This design was run with modified .lib files in place of the original ASAP7 PDK's. Gate delays, capacitances and power were changed (see the excerpt below), so these are not the results of the original ASAP7. The PDK's .lef, .gds and wire RC files are unchanged.

===== src/rtl/wash_seq_ctrl.sv =====
`default_nettype none
// ============================================================================
// Module   : wash_seq_ctrl
// Purpose  : Washing-machine programme sequencer. Runs a mode-selected
//            sequence of fill / wash / drain / rinse (N cycles) / spin phases
//            on a 1-second tick derived from clk, drives the water valves and
//            drum motor, supports pause/resume on the start pulse and reports
//            the total programme seconds still to run.
// Ports    : clk        in   system clock
//            rst        in   asynchronous active-low reset
//            on         in   power enable, low forces IDLE synchronously
//            start_p    in   debounced one-cycle start/pause pulse
//            mode       in   2  programme select (00 spin, 01 rinse+spin,
//                            10 wash+rinse+spin, 11 wash+extra rinse+spin)
//            water_in   out  fill valve
//            water_out  out  drain valve
//            motor_on   out  drum motor
//            phase_led  out  8  status LEDs (2 idle, 3 wash, 4 rinse,
//                            5 spin, 6 done, 7 paused)
//            remain_s   out  CNT_W  total programme seconds remaining
//            done       out  high in DONE
// Revision : 1.0 - initial release
// ============================================================================
module wash_seq_ctrl #(
  parameter int TICK_DIV = 100000000,
  parameter int FILL_S   = 10,
  parameter int WASH_S   = 30,
  parameter int DRAIN_S  = 8,
  parameter int RINSE_S  = 20,
  parameter int SPIN_S   = 15,
  parameter int RINSE_N  = 2,
  parameter int CNT_W    = 10
) (
  input  logic             clk,
  input  logic             rst,
  input  logic             on,
  input  logic             start_p,
  input  logic [1:0]       mode,
  output logic             water_in,
  output logic             water_out,
  output logic             motor_on,
  output logic [7:0]       phase_led,
  output logic [CNT_W-1:0] remain_s,
  output logic             done
);

  localparam int PS_W = (TICK_DIV > 1) ? $clog2(TICK_DIV) : 1;
  // Rinse index must be able to hold RINSE_N+1 without wrapping.
  localparam int RI_W = $clog2(RINSE_N + 2);
  localparam int WC_S = FILL_S + WASH_S + DRAIN_S;
  localparam int RC_S = FILL_S + RINSE_S + DRAIN_S;

  localparam logic [CNT_W-1:0] TOT_00 = CNT_W'(SPIN_S);
  localparam logic [CNT_W-1:0] TOT_01 = CNT_W'(RINSE_N * RC_S + SPIN_S);
  localparam logic [CNT_W-1:0] TOT_10 = CNT_W'(WC_S + RINSE_N * RC_S + SPIN_S);
  localparam logic [CNT_W-1:0] TOT_11 = CNT_W'(WC_S + (RINSE_N + 1) * RC_S + SPIN_S);
  localparam logic [PS_W-1:0]  PS_LAST = PS_W'(TICK_DIV - 1);
  localparam logic [RI_W-1:0]  RINSE_STD = RI_W'(RINSE_N);
  localparam logic [RI_W-1:0]  RINSE_EXT = RI_W'(RINSE_N + 1);

  typedef enum logic [3:0] {
    S_IDLE    = 4'd0,
    S_W_FILL  = 4'd1,
    S_W_WASH  = 4'd2,
    S_W_DRAIN = 4'd3,
    S_R_FILL  = 4'd4,
    S_R_AGIT  = 4'd5,
    S_R_DRAIN = 4'd6,
    S_SPIN    = 4'd7,
    S_PAUSED  = 4'd8,
    S_DONE    = 4'd9
  } state_t;

  state_t           state;
  state_t           saved;
  state_t           adv_state;
  state_t           first_state;
  logic [PS_W-1:0]  presc;
  logic [CNT_W-1:0] timer;
  logic [CNT_W-1:0] prog_total;
  logic [RI_W-1:0]  rinse_idx;
  logic [RI_W-1:0]  rinse_tgt;
  logic [1:0]       mode_q;
  logic             tick;
  logic             rinse_last;

  // Phase duration loaded on entry; non-timed states get zero.
  function automatic logic [CNT_W-1:0] phase_len(input state_t s);
    case (s)
      S_W_FILL, S_R_FILL:   phase_len = CNT_W'(FILL_S);
      S_W_WASH:             phase_len = CNT_W'(WASH_S);
      S_W_DRAIN, S_R_DRAIN: phase_len = CNT_W'(DRAIN_S);
      S_R_AGIT:             phase_len = CNT_W'(RINSE_S);
      S_SPIN:               phase_len = CNT_W'(SPIN_S);
      default:              phase_len = '0;
    endcase
  endfunction

  // Output image of a state: {water_in, water_out, motor_on, done, phase_led}.
  function automatic logic [11:0] out_vec(input state_t s);
    case (s)
      S_W_FILL:  out_vec = {4'b1000, 8'h08};
      S_W_WASH:  out_vec = {4'b0010, 8'h08};
      S_W_DRAIN: out_vec = {4'b0100, 8'h08};
      S_R_FILL:  out_vec = {4'b1000, 8'h10};
      S_R_AGIT:  out_vec = {4'b0010, 8'h10};
      S_R_DRAIN: out_vec = {4'b0100, 8'h10};
      S_SPIN:    out_vec = {4'b0110, 8'h20};
      S_DONE:    out_vec = {4'b0001, 8'h40};
      S_PAUSED:  out_vec = {4'b0000, 8'h80};
      default:   out_vec = {4'b0000, 8'h04};
    endcase
  endfunction

  // Successor of a timed phase once its timer runs out.
  function automatic state_t next_phase(input state_t s, input logic last);
    case (s)
      S_W_FILL:  next_phase = S_W_WASH;
      S_W_WASH:  next_phase = S_W_DRAIN;
      S_W_DRAIN: next_phase = S_R_FILL;
      S_R_FILL:  next_phase = S_R_AGIT;
      S_R_AGIT:  next_phase = S_R_DRAIN;
      S_R_DRAIN: next_phase = last ? S_SPIN : S_R_FILL;
      S_SPIN:    next_phase = S_DONE;
      default:   next_phase = S_IDLE;
    endcase
  endfunction

  always_comb begin
    case (mode)
      2'b00:   begin prog_total = TOT_00; first_state = S_SPIN;   end
      2'b01:   begin prog_total = TOT_01; first_state = S_R_FILL; end
      2'b10:   begin prog_total = TOT_10; first_state = S_W_FILL; end
      default: begin prog_total = TOT_11; first_state = S_W_FILL; end
    endcase
  end

  assign tick       = (presc == PS_LAST);
  assign rinse_tgt  = (mode_q == 2'b11) ? RINSE_EXT : RINSE_STD;
  // Evaluated in R_DRAIN, before the index is bumped for the cycle just ended.
  assign rinse_last = ((rinse_idx + RI_W'(1)) >= rinse_tgt);
  assign adv_state  = next_phase(state, rinse_last);

  always_ff @(posedge clk or negedge rst) begin
    if (!rst) begin
      state     <= S_IDLE;
      saved     <= S_IDLE;
      presc     <= '0;
      timer     <= '0;
      rinse_idx <= '0;
      mode_q    <= '0;
      remain_s  <= '0;
      {water_in, water_out, motor_on, done, phase_led} <= out_vec(S_IDLE);
    end else if (!on) begin
      state     <= S_IDLE;
      saved     <= S_IDLE;
      presc     <= '0;
      timer     <= '0;
      rinse_idx <= '0;
      mode_q    <= '0;
      remain_s  <= '0;
      {water_in, water_out, motor_on, done, phase_led} <= out_vec(S_IDLE);
    end else begin
      case (state)
        S_IDLE: begin
          if (start_p) begin
            mode_q    <= mode;
            remain_s  <= prog_total;
            rinse_idx <= '0;
            presc     <= '0;
            state     <= first_state;
            timer     <= phase_len(first_state);
            {water_in, water_out, motor_on, done, phase_led} <= out_vec(first_state);
          end
        end
        S_PAUSED: begin
          // Timer, remain_s and rinse index were frozen; only the
          // prescaler restarts so the current second begins afresh.
          if (start_p) begin
            state <= saved;
            presc <= '0;
            {water_in, water_out, motor_on, done, phase_led} <= out_vec(saved);
          end
        end
        S_DONE: begin
          if (start_p) begin
            state    <= S_IDLE;
            remain_s <= '0;
            {water_in, water_out, motor_on, done, phase_led} <= out_vec(S_IDLE);
          end
        end
        default: begin
          if (start_p) begin
            // Pause takes priority over a coincident tick.
            saved <= state;
            state <= S_PAUSED;
            presc <= '0;
            {water_in, water_out, motor_on, done, phase_led} <= out_vec(S_PAUSED);
          end else if (tick) begin
            presc <= '0;
            if (remain_s != '0) begin
              remain_s <= remain_s - CNT_W'(1);
            end
            if (timer == CNT_W'(1)) begin
              state <= adv_state;
              timer <= phase_len(adv_state);
              {water_in, water_out, motor_on, done, phase_led} <= out_vec(adv_state);
              if (state == S_R_DRAIN) begin
                rinse_idx <= rinse_idx + RI_W'(1);
              end
              if (adv_state == S_DONE) begin
                remain_s <= '0;
              end
            end else begin
              timer <= timer - CNT_W'(1);
            end
          end else begin
            presc <= presc + PS_W'(1);
          end
        end
      endcase
    end
  end

endmodule
`default_nettype wire


===== config.mk =====
export PLATFORM = asap7
export DESIGN_NAME = wash_seq_ctrl
export DESIGN_NICKNAME = d
export VERILOG_FILES = /design/src/rtl/wash_seq_ctrl.sv
export SDC_FILE = /design/constraint.sdc
export NUM_CORES = 1
export LEC_CHECK = 0
export ABC_CLOCK_PERIOD_IN_PS = 960
export BUFFER_PORTS_ARGS = -buffer_cell BUFx2_ASAP7_75t_R
export CAP_MARGIN = 20
export CORE_MARGIN = 1.5
export CORE_UTILIZATION = 40
export CORNER = WC
export DETAILED_ROUTE_END_ITERATION = 10
export GPL_TIMING_DRIVEN = 0
export PLACE_DENSITY_LB_ADDON = 0.3
export SETUP_SLACK_MARGIN = 20.0
export SLEW_MARGIN = 10
export SYNTH_ARGS = -nofsm -noshare
export SYNTH_HDL_FRONTEND = slang
export SYNTH_SLANG_ARGS = --single-unit
export WC_NLDM_LIB_FILES = /design/modified/asap7sc7p5t_AO_RVT_SS_nldm_211120.lib /design/modified/asap7sc7p5t_INVBUF_RVT_SS_nldm_220122.lib /design/modified/asap7sc7p5t_OA_RVT_SS_nldm_211120.lib /design/modified/asap7sc7p5t_SIMPLE_RVT_SS_nldm_211120.lib /design/modified/asap7sc7p5t_SEQ_RVT_SS_nldm_220123.lib

===== constraint.sdc =====
# times in ps, capacitances in fF
create_clock -name clk -period 960 [get_ports clk]
set_clock_uncertainty 15 [all_clocks]
set_input_delay 192 -clock clk [delete_from_list [all_inputs] [get_ports clk]]
set_output_delay 192 -clock clk [all_outputs]
set_load 5 [all_outputs]

===== asap7_excerpts/config.mk =====
# From asap7/config.mk (excerpt)
# A value set with ?= is a default, which the design's own settings replace.
export DONT_USE_CELLS          = *x1p*_ASAP7* *xp*_ASAP7*
export DONT_USE_CELLS          += SDF* ICG*
export MIN_ROUTING_LAYER       ?= M2
export MIN_CLK_ROUTING_LAYER   ?= M4
export MAX_ROUTING_LAYER       ?= M7

===== asap7_excerpts/tech.lef =====
# From asap7/lef/asap7_tech_1x_201209.lef (excerpt)
LAYER M1
  TYPE ROUTING ;
  DIRECTION VERTICAL ;
  PITCH 0.036 ;
  WIDTH 0.018 ;
END M1
LAYER M2
  TYPE ROUTING ;
  DIRECTION HORIZONTAL ;
  WIDTH 0.018 ;
  PITCH 0.045 0.036 ;
END M2
LAYER M3
  TYPE ROUTING ;
  DIRECTION VERTICAL ;
  PITCH 0.036 ;
  WIDTH 0.018 ;
END M3
LAYER M4
  TYPE ROUTING ;
  DIRECTION HORIZONTAL ;
  PITCH 0.048 ;
  WIDTH 0.024 ;
END M4
LAYER M5
  TYPE ROUTING ;
  DIRECTION VERTICAL ;
  PITCH 0.048 ;
  WIDTH 0.024 ;
END M5
LAYER M6
  TYPE ROUTING ;
  DIRECTION HORIZONTAL ;
  PITCH 0.064 ;
  WIDTH 0.032 ;
END M6
LAYER M7
  TYPE ROUTING ;
  DIRECTION VERTICAL ;
  PITCH 0.064 ;
  WIDTH 0.032 ;
  TYPE ROUTING ;
  DIRECTION VERTICAL ;
END M7
# From asap7/lef/asap7sc7p5t_28_R_1x_220121a.lef (excerpt)
SITE asap7sc7p5t
  CLASS CORE ;
  SIZE 0.054 BY 0.270 ;
END asap7sc7p5t

===== asap7_excerpts/setRC.tcl =====
# From asap7/setRC.tcl (excerpt)
# Resistance in kohm and capacitance in fF, per um of wire. Final timing uses extracted values instead.
set_layer_rc -layer M2 -resistance 4.62311E-02 -capacitance 1.84542E-01
set_layer_rc -layer M3 -resistance 3.63251E-02 -capacitance 1.53955E-01
set_layer_rc -layer M4 -resistance 2.03083E-02 -capacitance 1.89434E-01
set_layer_rc -layer M5 -resistance 1.93005E-02 -capacitance 1.71593E-01
set_layer_rc -layer M6 -resistance 1.18619E-02 -capacitance 1.76146E-01
set_layer_rc -layer M7 -resistance 1.25311E-02 -capacitance 1.47030E-01
set_wire_rc -signal -resistance 3.23151E-02 -capacitance 1.73323E-01
set_wire_rc -clock -resistance 5.13971E-02 -capacitance 1.44549E-01

===== asap7_excerpts/modified/cells.lib =====
/* Modified .lib (not the original ASAP7 values) */
/* An excerpt, not the whole library; the values are the modified ones that the flow read. It holds,
   for a selection of cell families, the type with the most instances after synthesis of the first
   run. Some cells of the worst setup path after synthesis of the first run are included. Delay
   tables are given for some arcs of that path, cut to the rows and columns near its slews and
   loads. Where several tables fit an arc's edges, the slowest sets its delay; tables that set no
   delay on this path are left out. Further tables are examples, with their first few index points
   only. All files have the units and conditions of the first. Everything else is left out. */
/* /design/modified/asap7sc7p5t_AO_RVT_SS_nldm_211120.lib (modified) */
library (asap7sc7p5t_AO_RVT_SS_nldm_211120) {
  delay_model : table_lookup;
  capacitive_load_unit (1,ff);
  leakage_power_unit : "1pW";
  time_unit : "1ps";
  voltage_unit : "1V";
  nom_voltage : 0.63;
  lu_table_template (delay_template_7x7_x1) {
    variable_1 : input_net_transition;
    variable_2 : total_output_net_capacitance;
  }
  power_lut_template (power_template_7x7_x1) {
    variable_1 : input_transition_time;
    variable_2 : total_output_net_capacitance;
  }
  cell (AO21x1_ASAP7_75t_R) {
    area : 0.08748;
    leakage_power () {
      value : 2967.76;
    }
    pin (Y) {
      direction : output;
      function : "(A1 * A2) + (B)";
      max_capacitance : 46.08;
      timing () {
        related_pin : "B";
        timing_sense : positive_unate;
        timing_type : combinational;
        when : "(!A1 * A2)";
        cell_fall (delay_template_7x7_x1) {
          index_1 ("40, 80");
          index_2 ("2.88, 5.76, 11.52");
          values ( \
            "88.7434, 113.407, 161.158", \
            "101.438, 126.449, 174.277" \
          );
        }
      }
      internal_power () {
        related_pin : "B";
        when : "(!A1 * !A2)";
        rise_power (power_template_7x7_x1) {
          index_1 ("5, 10, 20");
          index_2 ("0.72, 1.44, 2.88");
          values ( \
            "0.0891728, 0.0920981, 0.0943337", \
            "0.0865898, 0.0896282, 0.0920751", \
            "0.0818406, 0.084529, 0.0875732" \
          );
        }
      }
    }
    pin (A1) {
      direction : input;
      capacitance : 0.535086;
    }
    pin (A2) {
      direction : input;
      capacitance : 0.549382;
    }
    pin (B) {
      direction : input;
      capacitance : 0.550307;
    }
  }
}
/* /design/modified/asap7sc7p5t_INVBUF_RVT_SS_nldm_220122.lib (modified) */
library (asap7sc7p5t_INVBUF_RVT_SS_nldm_211120) {
  lu_table_template (delay_template_7x7_x1) {
    variable_1 : input_net_transition;
    variable_2 : total_output_net_capacitance;
  }
  cell (BUFx2_ASAP7_75t_R) {
    area : 0.0729;
    leakage_power () {
      value : 1791.61;
    }
    pin (Y) {
      direction : output;
      function : "A";
      max_capacitance : 92.16;
      timing () {
        related_pin : "A";
        timing_sense : positive_unate;
        timing_type : combinational;
        cell_rise (delay_template_7x7_x1) {
          index_1 ("5, 10, 20");
          index_2 ("1.44, 2.88, 5.76");
          values ( \
            "25.3834, 30.893, 40.94", \
            "27.3564, 32.8906, 42.8343", \
            "31.0929, 36.5772, 46.6335" \
          );
        }
      }
    }
    pin (A) {
      direction : input;
      capacitance : 0.511565;
    }
  }
  cell (INVx1_ASAP7_75t_R) {
    area : 0.04374;
    leakage_power () {
      value : 1117.31;
    }
    pin (Y) {
      direction : output;
      function : "!A";
      max_capacitance : 46.08;
      timing () {
        related_pin : "A";
        timing_sense : negative_unate;
        timing_type : combinational;
        cell_rise (delay_template_7x7_x1) {
          index_1 ("5, 10");
          index_2 ("0.72, 1.44, 2.88");
          values ( \
            "14.8047, 21.7887, 35.5793", \
            "17.4412, 24.4734, 38.2797" \
          );
        }
      }
    }
    pin (A) {
      direction : input;
      capacitance : 0.497739;
    }
  }
}
/* /design/modified/asap7sc7p5t_OA_RVT_SS_nldm_211120.lib (modified) */
library (asap7sc7p5t_OA_RVT_SS_nldm_211120) {
  lu_table_template (delay_template_7x7_x1) {
    variable_1 : input_net_transition;
    variable_2 : total_output_net_capacitance;
  }
  cell (OA211x2_ASAP7_75t_R) {
    area : 0.11664;
    leakage_power () {
      value : 4332.31;
    }
    pin (Y) {
      direction : output;
      function : "(A1 * B * C) + (A2 * B * C)";
      max_capacitance : 92.16;
      timing () {
        related_pin : "A1";
        timing_sense : positive_unate;
        timing_type : combinational;
        cell_rise (delay_template_7x7_x1) {
          index_1 ("5, 10");
          index_2 ("1.44, 2.88");
          values ( \
            "43.509, 51.0122", \
            "45.1046, 52.5894" \
          );
        }
      }
    }
    pin (A1) {
      direction : input;
      capacitance : 0.443468;
    }
    pin (A2) {
      direction : input;
      capacitance : 0.471775;
    }
    pin (B) {
      direction : input;
      capacitance : 0.357643;
    }
    pin (C) {
      direction : input;
      capacitance : 0.367653;
    }
  }
}
/* /design/modified/asap7sc7p5t_SIMPLE_RVT_SS_nldm_211120.lib (modified) */
library (asap7sc7p5t_SIMPLE_RVT_SS_nldm_211120) {
  lu_table_template (delay_template_7x7_x1) {
    variable_1 : input_net_transition;
    variable_2 : total_output_net_capacitance;
  }
  power_lut_template (power_template_7x7_x1) {
    variable_1 : input_transition_time;
    variable_2 : total_output_net_capacitance;
  }
  cell (AND2x2_ASAP7_75t_R) {
    area : 0.08748;
    pin (Y) {
      direction : output;
      function : "(A * B)";
      max_capacitance : 92.16;
      timing () {
        related_pin : "B";
        timing_sense : positive_unate;
        timing_type : combinational;
        cell_rise (delay_template_7x7_x1) {
          index_1 ("10, 20");
          index_2 ("1.44, 2.88");
          values ( \
            "36.4599, 43.4489", \
            "40.4208, 47.3905" \
          );
        }
      }
    }
    pin (A) {
      direction : input;
      capacitance : 0.425121;
    }
    pin (B) {
      direction : input;
      capacitance : 0.465869;
    }
  }
  cell (AND3x1_ASAP7_75t_R) {
    area : 0.08748;
    leakage_power () {
      value : 1809.36;
    }
    pin (Y) {
      direction : output;
      function : "(A * B * C)";
      max_capacitance : 46.08;
      internal_power () {
        related_pin : "C";
        rise_power (power_template_7x7_x1) {
          index_1 ("5, 10");
          index_2 ("0.72, 1.44, 2.88");
          values ( \
            "0.0743093, 0.0770707, 0.07991", \
            "0.0725359, 0.0752359, 0.0780724" \
          );
        }
      }
    }
    pin (A) {
      direction : input;
      capacitance : 0.521235;
    }
    pin (B) {
      direction : input;
      capacitance : 0.485576;
    }
    pin (C) {
      direction : input;
      capacitance : 0.484826;
    }
  }
  cell (NAND2x1_ASAP7_75t_R) {
    area : 0.08748;
    leakage_power () {
      value : 1937.81;
    }
    pin (Y) {
      direction : output;
      function : "(!A) + (!B)";
      max_capacitance : 46.08;
      timing () {
        related_pin : "A";
        timing_sense : negative_unate;
        timing_type : combinational;
        cell_rise (delay_template_7x7_x1) {
          index_1 ("5, 10");
          index_2 ("0.72, 1.44");
          values ( \
            "22.6443, 29.8245", \
            "25.1316, 32.3734" \
          );
        }
      }
    }
    pin (A) {
      direction : input;
      capacitance : 0.887903;
    }
    pin (B) {
      direction : input;
      capacitance : 0.887466;
    }
  }
  cell (NOR2x1_ASAP7_75t_R) {
    area : 0.08748;
    leakage_power () {
      value : 1907.07;
    }
    pin (Y) {
      direction : output;
      function : "(!A * !B)";
      max_capacitance : 46.08;
      timing () {
        related_pin : "A";
        timing_sense : negative_unate;
        timing_type : combinational;
        cell_rise (delay_template_7x7_x1) {
          index_1 ("5, 10, 20");
          index_2 ("0.72, 1.44, 2.88");
          values ( \
            "14.0841, 18.7807, 28.0714", \
            "15.7326, 20.464, 29.7929", \
            "18.5862, 23.353, 32.7386" \
          );
        }
      }
    }
    pin (A) {
      direction : input;
      capacitance : 1.00602;
    }
    pin (B) {
      direction : input;
      capacitance : 1.02255;
    }
  }
  cell (OR3x1_ASAP7_75t_R) {
    area : 0.08748;
    leakage_power () {
      value : 1850.68;
    }
    pin (Y) {
      direction : output;
      function : "(A) + (B) + (C)";
      max_capacitance : 46.08;
      timing () {
        related_pin : "C";
        timing_sense : positive_unate;
        timing_type : combinational;
        cell_fall (delay_template_7x7_x1) {
          index_1 ("40, 80, 160");
          index_2 ("0.72, 1.44");
          values ( \
            "87.4326, 97.0828", \
            "97.7578, 107.785", \
            "111.922, 122.639" \
          );
        }
      }
    }
    pin (A) {
      direction : input;
      capacitance : 0.422868;
    }
    pin (B) {
      direction : input;
      capacitance : 0.393395;
    }
    pin (C) {
      direction : input;
      capacitance : 0.393796;
    }
  }
  cell (TIEHIx1_ASAP7_75t_R) {
    area : 0.04374;
    leakage_power () {
      value : 1.67021;
    }
    pin (H) {
      direction : output;
      function : "1";
    }
  }
  cell (XOR2x2_ASAP7_75t_R) {
    area : 0.16038;
    leakage_power () {
      value : 5200.62;
    }
    pin (Y) {
      direction : output;
      function : "(A * !B) + (!A * B)";
      max_capacitance : 92.16;
      timing () {
        related_pin : "B";
        timing_sense : negative_unate;
        timing_type : combinational;
        when : "A";
        cell_rise (delay_template_7x7_x1) {
          index_1 ("40, 80, 160");
          index_2 ("1.44, 2.88, 5.76");
          values ( \
            "62.3306, 68.5359, 79.2655", \
            "72.6315, 78.8212, 89.5693", \
            "87.2003, 93.4601, 104.189" \
          );
        }
      }
    }
    pin (A) {
      direction : input;
      capacitance : 0.821837;
    }
    pin (B) {
      direction : input;
      capacitance : 0.874121;
    }
  }
}
/* /design/modified/asap7sc7p5t_SEQ_RVT_SS_nldm_220123.lib (modified) */
library (asap7sc7p5t_SEQ_RVT_SS_nldm_220123) {
  lu_table_template (delay_template_7x7) {
    variable_1 : input_net_transition;
    variable_2 : total_output_net_capacitance;
  }
  power_lut_template (passive_power_template_7x1) {
    variable_1 : input_transition_time;
  }
  cell (DFFASRHQNx1_ASAP7_75t_R) {
    area : 0.37908;
    leakage_power () {
      value : 5686.23;
    }
    pin (QN) {
      direction : output;
      function : "IQN";
      max_capacitance : 46.08;
      timing () {
        related_pin : "CLK";
        timing_sense : non_unate;
        timing_type : rising_edge;
        cell_fall (delay_template_7x7) {
          index_1 ("5, 10");
          index_2 ("0.72, 1.44, 2.88");
          values ( \
            "105.252, 117.505, 136.101", \
            "107.652, 119.933, 138.532" \
          );
        }
      }
    }
    pin (CLK) {
      direction : input;
      capacitance : 0.347186;
      internal_power () {
        when : "(!D * !RESETN * !SETN * !QN)";
        rise_power (passive_power_template_7x1) {
          index_1 ("5, 10, 20");
          values ( \
            "0.26109, 0.259156, 0.256093" \
          );
        }
      }
    }
    pin (D) {
      direction : input;
      capacitance : 0.422249;
    }
    pin (RESETN) {
      direction : input;
      capacitance : 0.56322;
    }
    pin (SETN) {
      direction : input;
      capacitance : 0.821128;
    }
    ff (IQN,IQNN) {
      clear : "!SETN";
      clocked_on : "CLK";
      next_state : "!D";
      preset : "!RESETN";
    }
  }
}

(results with the modified .lib)
# Yosys cells after proc, flatten, opt, wreduce, memory -nomap -nowiden
# Memories as Yosys holds them, arrays and structs flattened.
# Cells that the tools add are included.
# classes
n_addsub,4
mul,0
div_mod_pow,0
n_lt_le_gt_ge,1
n_eq_ne,45
shifts,0
muxes,85
bitwise_logic,0
n_reduce_logical,17
# op_table
cell,n
$mux 10,13
$mux 27,4
$mux 8,7
$pmux 27 s2,1
$pmux 5 s5,2
$eq 4x3->1 const B,12
$pmux 8 s3,2
$mux 4,10
$pmux 10 s3,1
$pmux 4 s7,1
$add 27x1->27 const B,1
$eq 27x27->1 const B,1
$mux 1,26
$eq 4x2->1 const B,6
$mux 2,10
$pmux 10 s2,1
$sub 10x1->10 const B,2
$eq 4x1->1 const B,3
$eq 4x4->1 const B,3
$ne 3x1->1 const B,4
$pmux 1 s3,4
$pmux 4 s3,1
$reduce_or 2->1,6
$eq 10x1->1 const B,1
other kinds (19),30
# word_totals
register_bits,71
latchBits,0
mem_bits_rw,0
romBits,480
out_inout_bits,22
wordCells,167
memories,3
# memory_table
memory,words,word_bits,read_ports,rd_ports_with_merged_regs,wr,line,source
(name not given),16,10,1,0,0,101,case (s)
(name not given),16,10,1,0,0,101,
(name not given),16,10,1,0,0,101,

# Longest topological paths before layout
# Gate-level depths: netlist of the first run.
# depth
ltp_word,13
depth_mapped,9
mapped_depth_nobuf,6

# Worst setup path after synthesis of the first run
# Ideal clock, no wire load.
# synth_timing
kind,flip-flop to flip-flop
from,reg presc[0]
to,reg presc[20]
t_arrival_ps,744.7
path_slack_ps,155.1
stages_incl_launch_ff,7
path_buffers,0
cell_sequence,DFFASRHQNx1 OR5x1 OR5x2 AO21x1 OR3x1 XOR2x2 AND2x2
# synth_between
elab_chain_cells,5
# synth_lines
item,line,source
from (decl),78,logic [PS_W-1:0] presc;
from (signal assigned),218,presc <= presc + PS_W'(1);
$add 27x1->27 / $eq 27x27->1 (equally long branches),"218, 138",
$mux 27 *,199,end else if (tick) begin
$mux 27 *,193,if (start_p) begin
$pmux 27 s2 *,164,case (state)
$mux 27 *,154,end else if (!on) begin
# Every way passes the cells marked *; elsewhere a longest branch is shown, timed or not.
# A chain may end at the register's enable or synchronous reset.

# Worst setup path in the final report of the first run
# layout_timing
from,reg presc[5]
to,reg remain_s[5]
# layout_between
elab_chain_cells,3
# layout_lines
item,line,source
$eq 27x27->1,138,assign tick = (presc == PS_LAST);
$ne 3x1->1 (no line),--,
$reduce_and 5->1 (no line),--,
to (signal assigned),168,remain_s <= prog_total;
to (signal assigned),202,remain_s <= remain_s - CNT_W'(1);
to (decl),43,"output logic [CNT_W-1:0] remain_s,"
# Every way passes these cells.

# Cells and area after synthesis of the first run, for the excerpt's cell types
# synth_cell_usage
cell,n,area_um2
DFFASRHQNx1,68,25.777
INVx1,58,2.537
AO21x1,45,3.937
BUFx2,39,2.843
AND3x1,37,3.237
AND2x2,34,2.974
OR3x1,28,2.449
NAND2x1,24,2.100
OA211x2,20,2.333
NOR2x1,15,1.312
XOR2x2,11,1.764
TIEHIx1,1,0.044
types not in the excerpt (28),144,16.913
total,524,68.220

# Slew, load and delay along the worst setup path after synthesis of the first run
# Ideal clock, no wire load.
# synth_launch
kind,flip-flop to flip-flop
launch_clock_arrival_ps,0.0
# synth_path_arcs
cell,pins,edges,input_slew_ps,fanout,load_fF,cell_delay_ps,out_arrival_ps
DFFASRHQNx1,CLK -> QN,rise -> fall,0.0,5,2.75,132.0,132.0
OR5x1,A -> Y,fall -> fall,77.0,3,1.22,138.1,270.1
OR5x2,B -> Y,fall -> fall,56.7,3,2.56,167.2,437.3
AO21x1,B -> Y,fall -> fall,69.0,6,3.98,107.5,544.8
OR3x1,C -> Y,fall -> fall,80.1,2,1.34,106.5,651.2
XOR2x2,B -> Y,fall -> rise,47.3,1,0.47,60.0,711.3
AND2x2,B -> Y,rise -> rise,14.7,1,0.42,33.4,744.7
# synth_path_end
t_arrival_ps,744.7
required_time_ps,899.8
path_slack_ps,155.1

(results with the modified .lib)
==> summary.txt, run 1 <==
status -> complete, no violations
synthesized area per cell -> 0.130 um2
post-DR wirelength/cell -> 2.04 um
critical path peak fanout -> 10
Placed Cells -> 712
fin worst setup slack -> 93.6 ps
maximum vdd drop -> 0.824 mV
row cnt -> 47
grt total ovfl -> 0
share of cells above drive strength 1 -> 0.303
maximum clock path buffer count -> 2
FFs w/ async S/R, synth -> 1.00
Synth Register Bits -> 68
Clock Sinks -> 68
initial cell density of the core -> 0.413
Post-CTS Setup Inserts -> 0
largest net degree at the start of global routing -> 26
Critical Path RT -> 1005 ps
Final GP Congestion -> 0.541
PnR Total Power -> 0.221 mW
RSZ-0062 raised after global routing -> false
vias per inst -> 7.33
H-tree depth -> 3
post-DP HPWL -> 1120 um
Setup CP Type -> flip-flop to flip-flop
max-cap check violation count -> 0
synth warn -> 1
post-synthesis compound-gate area fraction -> 0.227
final hold violations -> 0
largest family of logic cells by synthesized area -> simple AND/OR/NAND/NOR gates
Slew HR -> 0.471
Worst-Margin Slew -> 169 ps
number of distinct library cells after synthesis -> 40
Post-Place Worst Slack -> 101 ps
Final setup viols -> 0
simple-gate share of the synthesized area -> 0.274
setup TNS -> 0 ps
Final Slew Violations -> 0
number of global-route vias before repair -> 4709
Worst Path Arrival -> 911 ps
M2 usage -> 0.163
DR vias -> 5336
Hold Buf Count CTS -> 0
fin crit share -> 0.903
Fmax -> 1.15 GHz
io pins -> 28
first-pass GRT wire length -> 2380 um
Cells after Synth -> 524
register area share after synthesis -> 0.378
Post-Syn Area -> 68.2 um2
Critical Path Start Type -> flip-flop
CTS tree -> done
Inserted Clock Buffers -> 9
Tot GR Track Use -> 0.0698
Routed Antenna Nets -> 0
M3 Usage GRT -> 0.141
Residual DRC -> 0
GR Layer Usage M4 -> 0.0222
CTS Root Cell -> BUFx4
Reg clk slew, reported paths -> 33 ps
Antenna Cells -> 0
Die ar. -> 258 um2
Layout Nets -> 635
critical-path cell list -> OR3x1 > OR4x1 > OR3x1 > BUFx3 > OA21x2 > BUFx2 > NOR2x1 > AO32x1 > BUFx2
PwrDens -> 2840 nW/um2
kind of end point of the critical path -> flip-flop
XOR/XNOR Fraction of Synth Area -> 0.0306
Most used DFF post-synth -> DFFASRHQNx1
Iter 0 DRT Violations -> 205
share of synthesized cell area in full adder, half adder and majority cells -> 0
CP peak stage delay -> 148 ps
Min-Delay Path Class -> input port to async pin
Port Buffers -> 24
hold_ws -> 68.3 ps
WL final -> 1480 um
Period minus WS final -> 866 ps
# resized after CTS -> 0
Most Crowded Layer GR -> M2
Finished Layout Cells -> 728
drt first pass iters -> 4
core area -> 165 um2
die width -> 16.1 um
Area growth syn-to-layout -> 14.4%
Die Ht -> 16.1 um
cell family with most CP delay -> simple AND/OR/NAND/NOR gates
worst skew pair latency -> 98 ps
Leak -> 1190 nW
worst path bufs/invs -> 3
critical path's slowest cell -> DFFASRHQNx1
-- sequential cells by signal (all words and copies together), names as in the netlist, 2 cells and up --
register	cells
timer	10
rinse_idx	2
mode_q	2
presc	27
state	4
phase_led	6
remain_s	10
saved	4
-- worst reg2reg max path, stage by stage, from the launching register on --
cell         delay, ps
DFFASRHQNx1        148
OR3x1              108
OR4x1              111
OR3x1               88
BUFx3               45
OA21x2              48
BUFx2               48
NOR2x1              76
AO32x1             106
BUFx2               36
-- path summary, 6_finish.rpt --
path / from / endpoint / slack [ps] / cells after the start
min reg2reg: water_in$_DFFE_PN0P_ / water_in$_DFFE_PN0P_ / 92 / 1
min: rst / phase_led[7]$_DFFE_PN0P_ / 68 / 1
max: presc[5]$_DFFE_PN0P_ / remain_s[5]$_DFFE_PN0P_ / 94 / 9
min in group clk: water_in$_DFFE_PN0P_ / water_in$_DFFE_PN0P_ / 92 / 1
max in group asynchronous: rst / remain_s[6]$_DFFE_PN0P_ / 710 / 3
max reg2reg: presc[5]$_DFFE_PN0P_ / remain_s[5]$_DFFE_PN0P_ / 94 / 9
-- cells in the final DEF (no fill, tap or decap), types with 7 or more instances in the layout --
master and n:
AND2x2 34, AND3x1 37, AND4x1 14, AO21x1 45, AO32x1 7, AOI21x1 10
BUFx2 62, BUFx4 9, DFFASRHQNx1 68, INVx1 58, NAND2x1 24, NOR2x1 15
OA211x2 20, OA21x2 18, OAI21x1 16, OAI22x1 11, OR2x2 11, OR3x1 28
OR4x1 18, TIEHIx1 68, XOR2x2 11
-- per-layer routing --
layer	vias to the layer above	routed length [um]	part of all wire
M7	-	0	0
M6	0	9	0.0061
M5	6	23	0.016
M4	27	116	0.078
M3	311	756	0.51
M2	3010	577	0.39
M1	1982	-	-
-- stage by stage --
stage                      util  area, um2
after CTS                 0.472       78.0
final                     0.472       78.0
after global routing      0.472       78.0
after global placement    0.458       75.7
after floorplan               -       71.2
after detailed placement  0.461       76.2
-- cells in the mapped netlist (3+ instances only) --
library cell | number | area, um2
AND2x2 | 34 | 2.97
AND3x1 | 37 | 3.24
AND4x1 | 14 | 1.43
AND5x1 | 4 | 0.467
AO21x1 | 45 | 3.94
AO32x1 | 7 | 0.816
AOI21x1 | 10 | 1.17
BUFx2 | 39 | 2.84
BUFx6f | 3 | 0.437
DFFASRHQNx1 | 68 | 25.8
INVx1 | 58 | 2.54
NAND2x1 | 24 | 2.10
NAND3x1 | 4 | 0.642
NOR2x1 | 15 | 1.31
OA211x2 | 20 | 2.33
OA21x2 | 18 | 1.84
OAI21x1 | 16 | 1.87
OAI22x1 | 11 | 1.60
OR2x2 | 11 | 0.962
OR3x1 | 28 | 2.45
OR4x1 | 18 | 1.84
OR5x1 | 6 | 0.700
XOR2x2 | 11 | 1.76
-- power by group --
part	total, mW	switching (mW)	internal (mW)
combinational	0.106	0.0561	0.0487
sequential	0.0749	0.00768	0.0670
clock	0.0406	0.0215	0.0191
total	0.221	0.0852	0.135
-- final cells by class --
class                      count  area, um2
buffer                        44       3.46
clock buffer                  13       1.62
clock inverter                 3      0.219
fill                         896       87.1
inverter                      59       2.60
multi-input combinational    351       36.3
sequential                    68       25.8
tap                           94       2.74
tie                           70       3.06
timing repair buffer          26       2.26
-- logic make-up after synthesis --
logic type / after synthesis
and+or+nand+nor: 199
AOI/OAI and AO/OA: 139
buffers and inverters: 103
DFF: 68
xor gates and xnor gates: 13
other: 2
Note: power is estimated with default switching activity, not from simulation.
==> run 2: changes to the inputs <==
--- a/config.mk
+++ b/config.mk
@@ -5,7 +5,7 @@
 export SDC_FILE = /design/constraint.sdc
 export NUM_CORES = 1
 export LEC_CHECK = 0
-export ABC_CLOCK_PERIOD_IN_PS = 960
+export ABC_CLOCK_PERIOD_IN_PS = 710
 export BUFFER_PORTS_ARGS = -buffer_cell BUFx2_ASAP7_75t_R
 export CAP_MARGIN = 20
 export CORE_MARGIN = 1.5
==> constraint.sdc (replaced) <==
# times in ps, capacitances in fF
create_clock -name clk -period 710 [get_ports clk]
set_clock_uncertainty 15 [all_clocks]
set_input_delay 142 -clock clk [delete_from_list [all_inputs] [get_ports clk]]
set_output_delay 142 -clock clk [all_outputs]
set_load 5 [all_outputs]
(results with the modified .lib)
==> run 2 against run 1 <==
  * The flow now finishes with violations (setup timing)
  * Global-route usage increased by 0.24 points
  * Critical path depth decreased by 1
  * Register-to-register slack got worse by 180 ps
  * Largest cell class unchanged
  * Clock power increased by 23%
  * Via count increased by 4.0%
  * First-iteration DRC count decreased by 49%
==> summary.txt, run 2 (synthesized netlist as in run 1, its figures left out) <==
status -> finished with violations
failing checks -> setup timing
Slew HR -> 0.450 (-0.0211)
Placed Cells -> 712 (unchanged)
register area -> 25.8 um2 (unchanged)
DR vias -> 5550 (+4.0%)
vias per inst -> 7.22 (-1.5%)
Final setup viols -> 62 (+62)
first-pass GRT wire length -> 2470 um (+3.7%)
Worst-Margin Slew -> 176 ps (+6.75 ps)
Critical Path Start Type -> flip-flop
cell internal pwr -> 0.184 mW (+37%)
CTS tree -> done
Die Ht -> 16.1 um (unchanged)
Worst Path Arrival -> 835 ps (-76 ps)
Hold Buf Count CTS -> 0 (unchanged)
cell family with most CP delay -> simple AND/OR/NAND/NOR gates
Routed Antenna Nets -> 0 (unchanged)
Clock Sinks -> 68 (unchanged)
initial cell density of the core -> 0.413 (unchanged)
post-DP HPWL -> 1140 um (+1.2%)
max-cap check violation count -> 0 (unchanged)
Min-Delay Path Class -> input port to async pin
maximum clock path buffer count -> 2 (unchanged)
Leak -> 1300 nW (+9.7%)
Setup CP Type -> flip-flop to flip-flop
Net Sw Frac -> 0.387 (+0.00189)
Final Slew Violations -> 0 (unchanged)
critical-path cell list -> OR5x1 > OR5x1 > BUFx3 > OR4x1 > BUFx6f > AO21x1 > BUFx6f > OAI22x1
Reg clk slew, reported paths -> 31 ps (-2 ps)
Top Registers -> presc (27), remain_s (10), timer (10)
Psw -> 0.117 mW (+38%)
worst skew pair latency -> 97 ps (about the same)
Iter 0 DRT Violations -> 104 (-49%)
setup TNS -> -3331 ps (-3331 ps)
kind of end point of the critical path -> flip-flop
area occupied by multi-input gates -> 37.3 um2 (+2.7%)
Tot GR Track Use -> 0.0722 (+0.00239)
fin crit share -> 1.12 (+0.221)
number of global-route vias before repair -> 4914 (+4.4%)
CP peak stage delay -> 145 ps (-4 ps)
WL final -> 1570 um (+5.6%)
Largest register FFs -> 27 (unchanged)
Fill cells -> 865 (-3.5%)
Inserted Clock Buffers -> 9 (unchanged)
Critical Path RT -> 748 ps (-257 ps)
worst path bufs/invs -> 3 (unchanged)
Final GP Congestion -> 0.557 (+3.1%)
fin worst setup slack -> -87.8 ps (-181 ps)
Period minus WS final -> 798 ps (-68.6 ps)
grt total ovfl -> 0 (unchanged)
post-DR wirelength/cell -> 2.04 um (about the same)
io pins -> 28 (unchanged)
row cnt -> 47 (unchanged)
Residual DRC -> 0 (unchanged)
Antenna Cells -> 0 (unchanged)
drt first pass iters -> 3 (-1)
share of cells above drive strength 1 -> 0.359 (+0.0557)
CTS Root Cell -> BUFx4
combinational fraction of design power -> 0.501 (+0.023)
Biggest register -> presc
Area growth syn-to-layout -> 21.5%
largest net degree at the start of global routing -> 26 (unchanged)
most frequent cells in the layout -> BUFx2, DFFASRHQNx1, TIEHIx1
Post-Place Worst Slack -> -144 ps (-245 ps)
critical path's slowest cell -> OR5x1
critical path peak fanout -> 7 (-3)
maximum vdd drop -> 1.07 mV (+30%)
Layout Nets -> 676 (+6.5%)
die width -> 16.1 um (unchanged)
PwrDens -> 3660 nW/um2 (+29%)
Fmax -> 1.25 GHz (+8.6%)
clock share of power -> 0.165 (-0.019)
commonest non-fill, non-tap cell in the layout -> BUFx2
Port Buffers -> 24 (unchanged)
share of power burned in registers -> 0.334 (-0.004)
Die ar. -> 258 um2 (unchanged)
RSZ-0062 raised after global routing -> true
Finished Layout Cells -> 769 (+5.6%)
final hold violations -> 0 (unchanged)
H-tree depth -> 3 (unchanged)
core area -> 165 um2 (unchanged)
## run 2: cell types whose count changed in the layout (fill, tap and decap cells not counted), moves of 9 or more
cell and change:
AND2x2 -9, BUFx3 +21, BUFx6f +10, BUFx2 +10
AND2x4 +9
## run 2: per-layer routing
metal | GRT usage | routed length, um | share of wire
M3 | 0.150 | 807 | 0.52
M2 | 0.165 | 593 | 0.38
M4 | 0.0186 | 135 | 0.086
M5 | 0.0166 | 29 | 0.019
M6 | 0 | 0 | 0
M7 | 0 | 0 | 0
## run 2: power groups by stage
stage	registers, mW	clock network [mW]	logic (mW)
final	0.101	0.0500	0.152
after global routing	0.102	0.0541	0.158
after CTS	0.101	0.0509	0.149
after detailed placement	0.103	0	0.144
after global placement	0.103	0	0.142
after floorplan	0.101	0	0.124
## run 2: timing repair
item | CTS | global route
gates cloned | 2 | 1
pin swaps | 30 | 15
endpoints found under the setup margin | 63 | 62
resized for setup | 20 | 5
setup buffers | 31 | 9
## run 2: layout make-up
cell class | count | area share
Tap cell | 94 | 0.0331
Clock inverter | 1 | 0.000880
Timing Repair Buffer | 69 | 0.0732
Buffer | 42 | 0.0447
Tie cell | 70 | 0.0370
Sequential cell | 68 | 0.311
Clock buffer | 15 | 0.0188
Multi-Input combinational cell | 351 | 0.450
Inverter | 59 | 0.0313
## run 2: final timing paths
kind / start / endpoint / slack, ps / cells after the start
min reg2reg: phase_led[5]$_DFFE_PN0P_ / phase_led[5]$_DFFE_PN0P_ / 91 / 1
max in group asynchronous: rst / phase_led[2]$_DFFE_PN1P_ / 550 / 2
max: presc[2]$_DFFE_PN0P_ / state[1]$_DFFE_PN0P_ / -88 / 8
min: rst / phase_led[3]$_DFFE_PN0P_ / 18 / 1
min in group clk: phase_led[5]$_DFFE_PN0P_ / phase_led[5]$_DFFE_PN0P_ / 91 / 1
max reg2reg: presc[2]$_DFFE_PN0P_ / state[1]$_DFFE_PN0P_ / -88 / 8
## run 2: stage by stage
| stage | util | power (mW) | hold slack [ps] | cell area, um2 |
|---|---|---|---|---|
| final | 0.502 | 0.303 | 18.1 | 82.9 |
| after floorplan | - | 0.225 | 70.9 | 72.3 |
| after global routing | 0.502 | 0.314 | 11.5 | 82.9 |
| after CTS | 0.496 | 0.301 | 15.5 | 81.9 |
| after detailed placement | 0.468 | 0.247 | 92.6 | 77.3 |
| after global placement | 0.465 | 0.245 | 91.6 | 76.8 |
==> run 3: changes to the inputs <==
--- a/config.mk
+++ b/config.mk
@@ -8,7 +8,7 @@
 export ABC_CLOCK_PERIOD_IN_PS = 710
 export BUFFER_PORTS_ARGS = -buffer_cell BUFx2_ASAP7_75t_R
 export CAP_MARGIN = 20
-export CORE_MARGIN = 1.5
+export CORE_MARGIN = 1.2
 export CORE_UTILIZATION = 40
 export CORNER = WC
 export DETAILED_ROUTE_END_ITERATION = 10
(results with the modified .lib)
==> run 3 against run 2 <==
  * First-iteration DRC count fell by 7.7%
  * Final area rose by 0.28%
  * Critical endpoint is now remain_s[8]$_DFFE_PN0P_
  * Largest cell class unchanged
  * The flow still finishes with violations (setup timing)
  * Highest routed layer unchanged
  * Register-to-register slack got worse by 5 ps
  * Cell count rose by 0.26%
==> summary.txt, run 3 (synthesized netlist as in run 1, its figures left out) <==
max-cap check violation count -> 0 (unchanged)
Critical Path RT -> 783 ps (+36 ps)
Area growth syn-to-layout -> 21.8%
initial cell density of the core -> 0.413 (unchanged)
core area -> 165 um2 (unchanged)
row cnt -> 47 (unchanged)
post-DR wirelength/cell -> 2.01 um (-1.5%)
CTS Root Cell -> BUFx4
Leak -> 1310 nW (+0.42%)
PwrDens -> 3590 nW/um2 (-1.8%)
Top Registers -> presc (27), remain_s (10), timer (10)
Port Buffers -> 24 (unchanged)
Tot GR Track Use -> 0.0788 (+0.00654)
Residual DRC -> 0 (unchanged)
RR Startpoint -> presc[5]$_DFFE_PN0P_
Critical Path Start Type -> flip-flop
Iter 0 DRT Violations -> 96 (-7.7%)
status -> finished with violations
most frequent cells in the layout -> BUFx2, DFFASRHQNx1, TIEHIx1
Worst Path Arrival -> 876 ps (+41 ps)
Period minus WS final -> 803 ps (+4.98 ps)
RSZ-0062 raised after global routing -> true
die width -> 15.5 um (-3.7%)
maximum clock path buffer count -> 2 (unchanged)
Largest register FFs -> 27 (unchanged)
Fmax -> 1.25 GHz (-0.62%)
worst skew pair latency -> 96 ps (about the same)
Antenna Cells -> 0 (unchanged)
fin crit share -> 1.13 (+0.00702)
Final GP Congestion -> 0.554 (-0.48%)
Routed Antenna Nets -> 0 (unchanged)
final hold violations -> 0 (unchanged)
Placement Cell Area -> 77.3 um2 (unchanged)
fin worst setup slack -> -92.8 ps (-4.98 ps)
Layout Nets -> 679 (+0.44%)
critical path's slowest cell -> DFFASRHQNx1
Reg clk slew, reported paths -> 30 ps (about the same)
Worst-Margin Slew -> 179 ps (+3.21 ps)
Die ar. -> 239 um2 (-7.3%)
critical-path cell list -> OR3x1 > OR4x1 > OR3x1 > BUFx3 > BUFx3 > OA21x2 > BUFx6f > OR3x1 > AO32x1 > BUFx3
worst path bufs/invs -> 4 (+1)
PnR Total Power -> 0.299 mW (-1.5%)
Clock Sinks -> 68 (unchanged)
failing checks -> setup timing
first-pass GRT wire length -> 2490 um (+0.77%)
Post-Place Worst Slack -> -141 ps (+2.49 ps)
R2R depth -> 10 (+2)
CP peak stage delay -> 125 ps (-20 ps)
grt total ovfl -> 0 (unchanged)
cell area after layout -> 83.1 um2 (+0.28%)
Setup CP Type -> flip-flop to flip-flop
largest net degree at the start of global routing -> 26 (unchanged)
Final Slew Violations -> 0 (unchanged)
DR vias -> 5568 (+0.32%)
number of global-route vias before repair -> 4953 (+0.79%)
cell family with most CP delay -> simple AND/OR/NAND/NOR gates
share of cells above drive strength 1 -> 0.357 (-0.00106)
CTS tree -> done
Die Ht -> 15.5 um (-3.7%)
H-tree depth -> 3 (unchanged)
worst reg2reg setup slack -> -93 ps (-5 ps)
Inserted Clock Buffers -> 9 (unchanged)
Hold Buf Count CTS -> 0 (unchanged)
WL final -> 1550 um (-1.2%)
maximum vdd drop -> 0.965 mV (-10%)
commonest non-fill, non-tap cell in the layout -> BUFx2
Slew HR -> 0.440 (-0.0100)
post-DP HPWL -> 1130 um (-0.76%)
hold_ws -> 18.7 ps (+0.581 ps)
Final setup viols -> 62 (unchanged)
Biggest register -> presc
io pins -> 28 (unchanged)
RR Endpoint -> remain_s[8]$_DFFE_PN0P_
Min-Delay Path Class -> input port to async pin
critical path peak fanout -> 8 (+1)
drt first pass iters -> 5 (+2)
kind of end point of the critical path -> flip-flop
vias per inst -> 7.22 (about the same)
setup TNS -> -3821 ps (-490 ps)
run 3: worst max-delay path by stage:
stage	start	endpoint	slack (ps)	depth (start not counted)
floorplan	presc[5]$_DFFE_PN0P_	motor_on$_DFFE_PN0P_	-89	9
global placement	presc[5]$_DFFE_PN0P_	phase_led[3]$_DFFE_PN0P_	-138	9
detailed placement	presc[5]$_DFFE_PN0P_	motor_on$_DFFE_PN0P_	-141	9
CTS	presc[6]$_DFFE_PN0P_	motor_on$_DFFE_PN0P_	-95	9
global route	presc[5]$_DFFE_PN0P_	motor_on$_DFFE_PN0P_	-123	9
finish	presc[5]$_DFFE_PN0P_	remain_s[8]$_DFFE_PN0P_	-93	10
run 3: what timing repair did:
action | 4_1_cts | 5_1_grt
setup endpoints to repair | 62 | 64
pin swaps | 28 | 11
hold endpoints to repair | 0 | 0
setup buffers | 38 | 5
cloned | 2 | 1
resized for setup | 24 | 6
run 3: final cells by class:
type | count | area, um2
sequential | 68 | 25.8
timing repair buffer | 72 | 6.52
clock inverter | 2 | 0.0875
buffer | 42 | 3.70
inverter | 59 | 2.60
multi-input combinational | 351 | 37.3
tap | 94 | 2.74
tie | 70 | 3.06
clock buffer | 13 | 1.33
fill | 862 | 82.1
run 3: power by group:
| group | total [mW] | switching [mW] | internal (mW) |
|---|---|---|---|
| Clock | 0.0454 | 0.0260 | 0.0193 |
| Sequential | 0.101 | 0.0105 | 0.0907 |
| Combinational | 0.152 | 0.0786 | 0.0720 |
| Total | 0.299 | 0.115 | 0.182 |
run 3: metal layers:
metal / wire (um) / GRT usage / vias up
M5: 28 / 0.0172 / 0
M6: 0 / 0 / 0
M3: 802 / 0.163 / 322
M4: 119 / 0.0205 / 34
M7: 0 / 0 / -
M2: 595 / 0.181 / 3144
M1: - / - / 2068
run 3: stage by stage:
stage | utilization | cells
finish | 0.503 | 771
CTS | 0.500 | 765
global route | 0.503 | 771
global placement | 0.465 | 710
detailed placement | 0.468 | 712
floorplan | - | 592
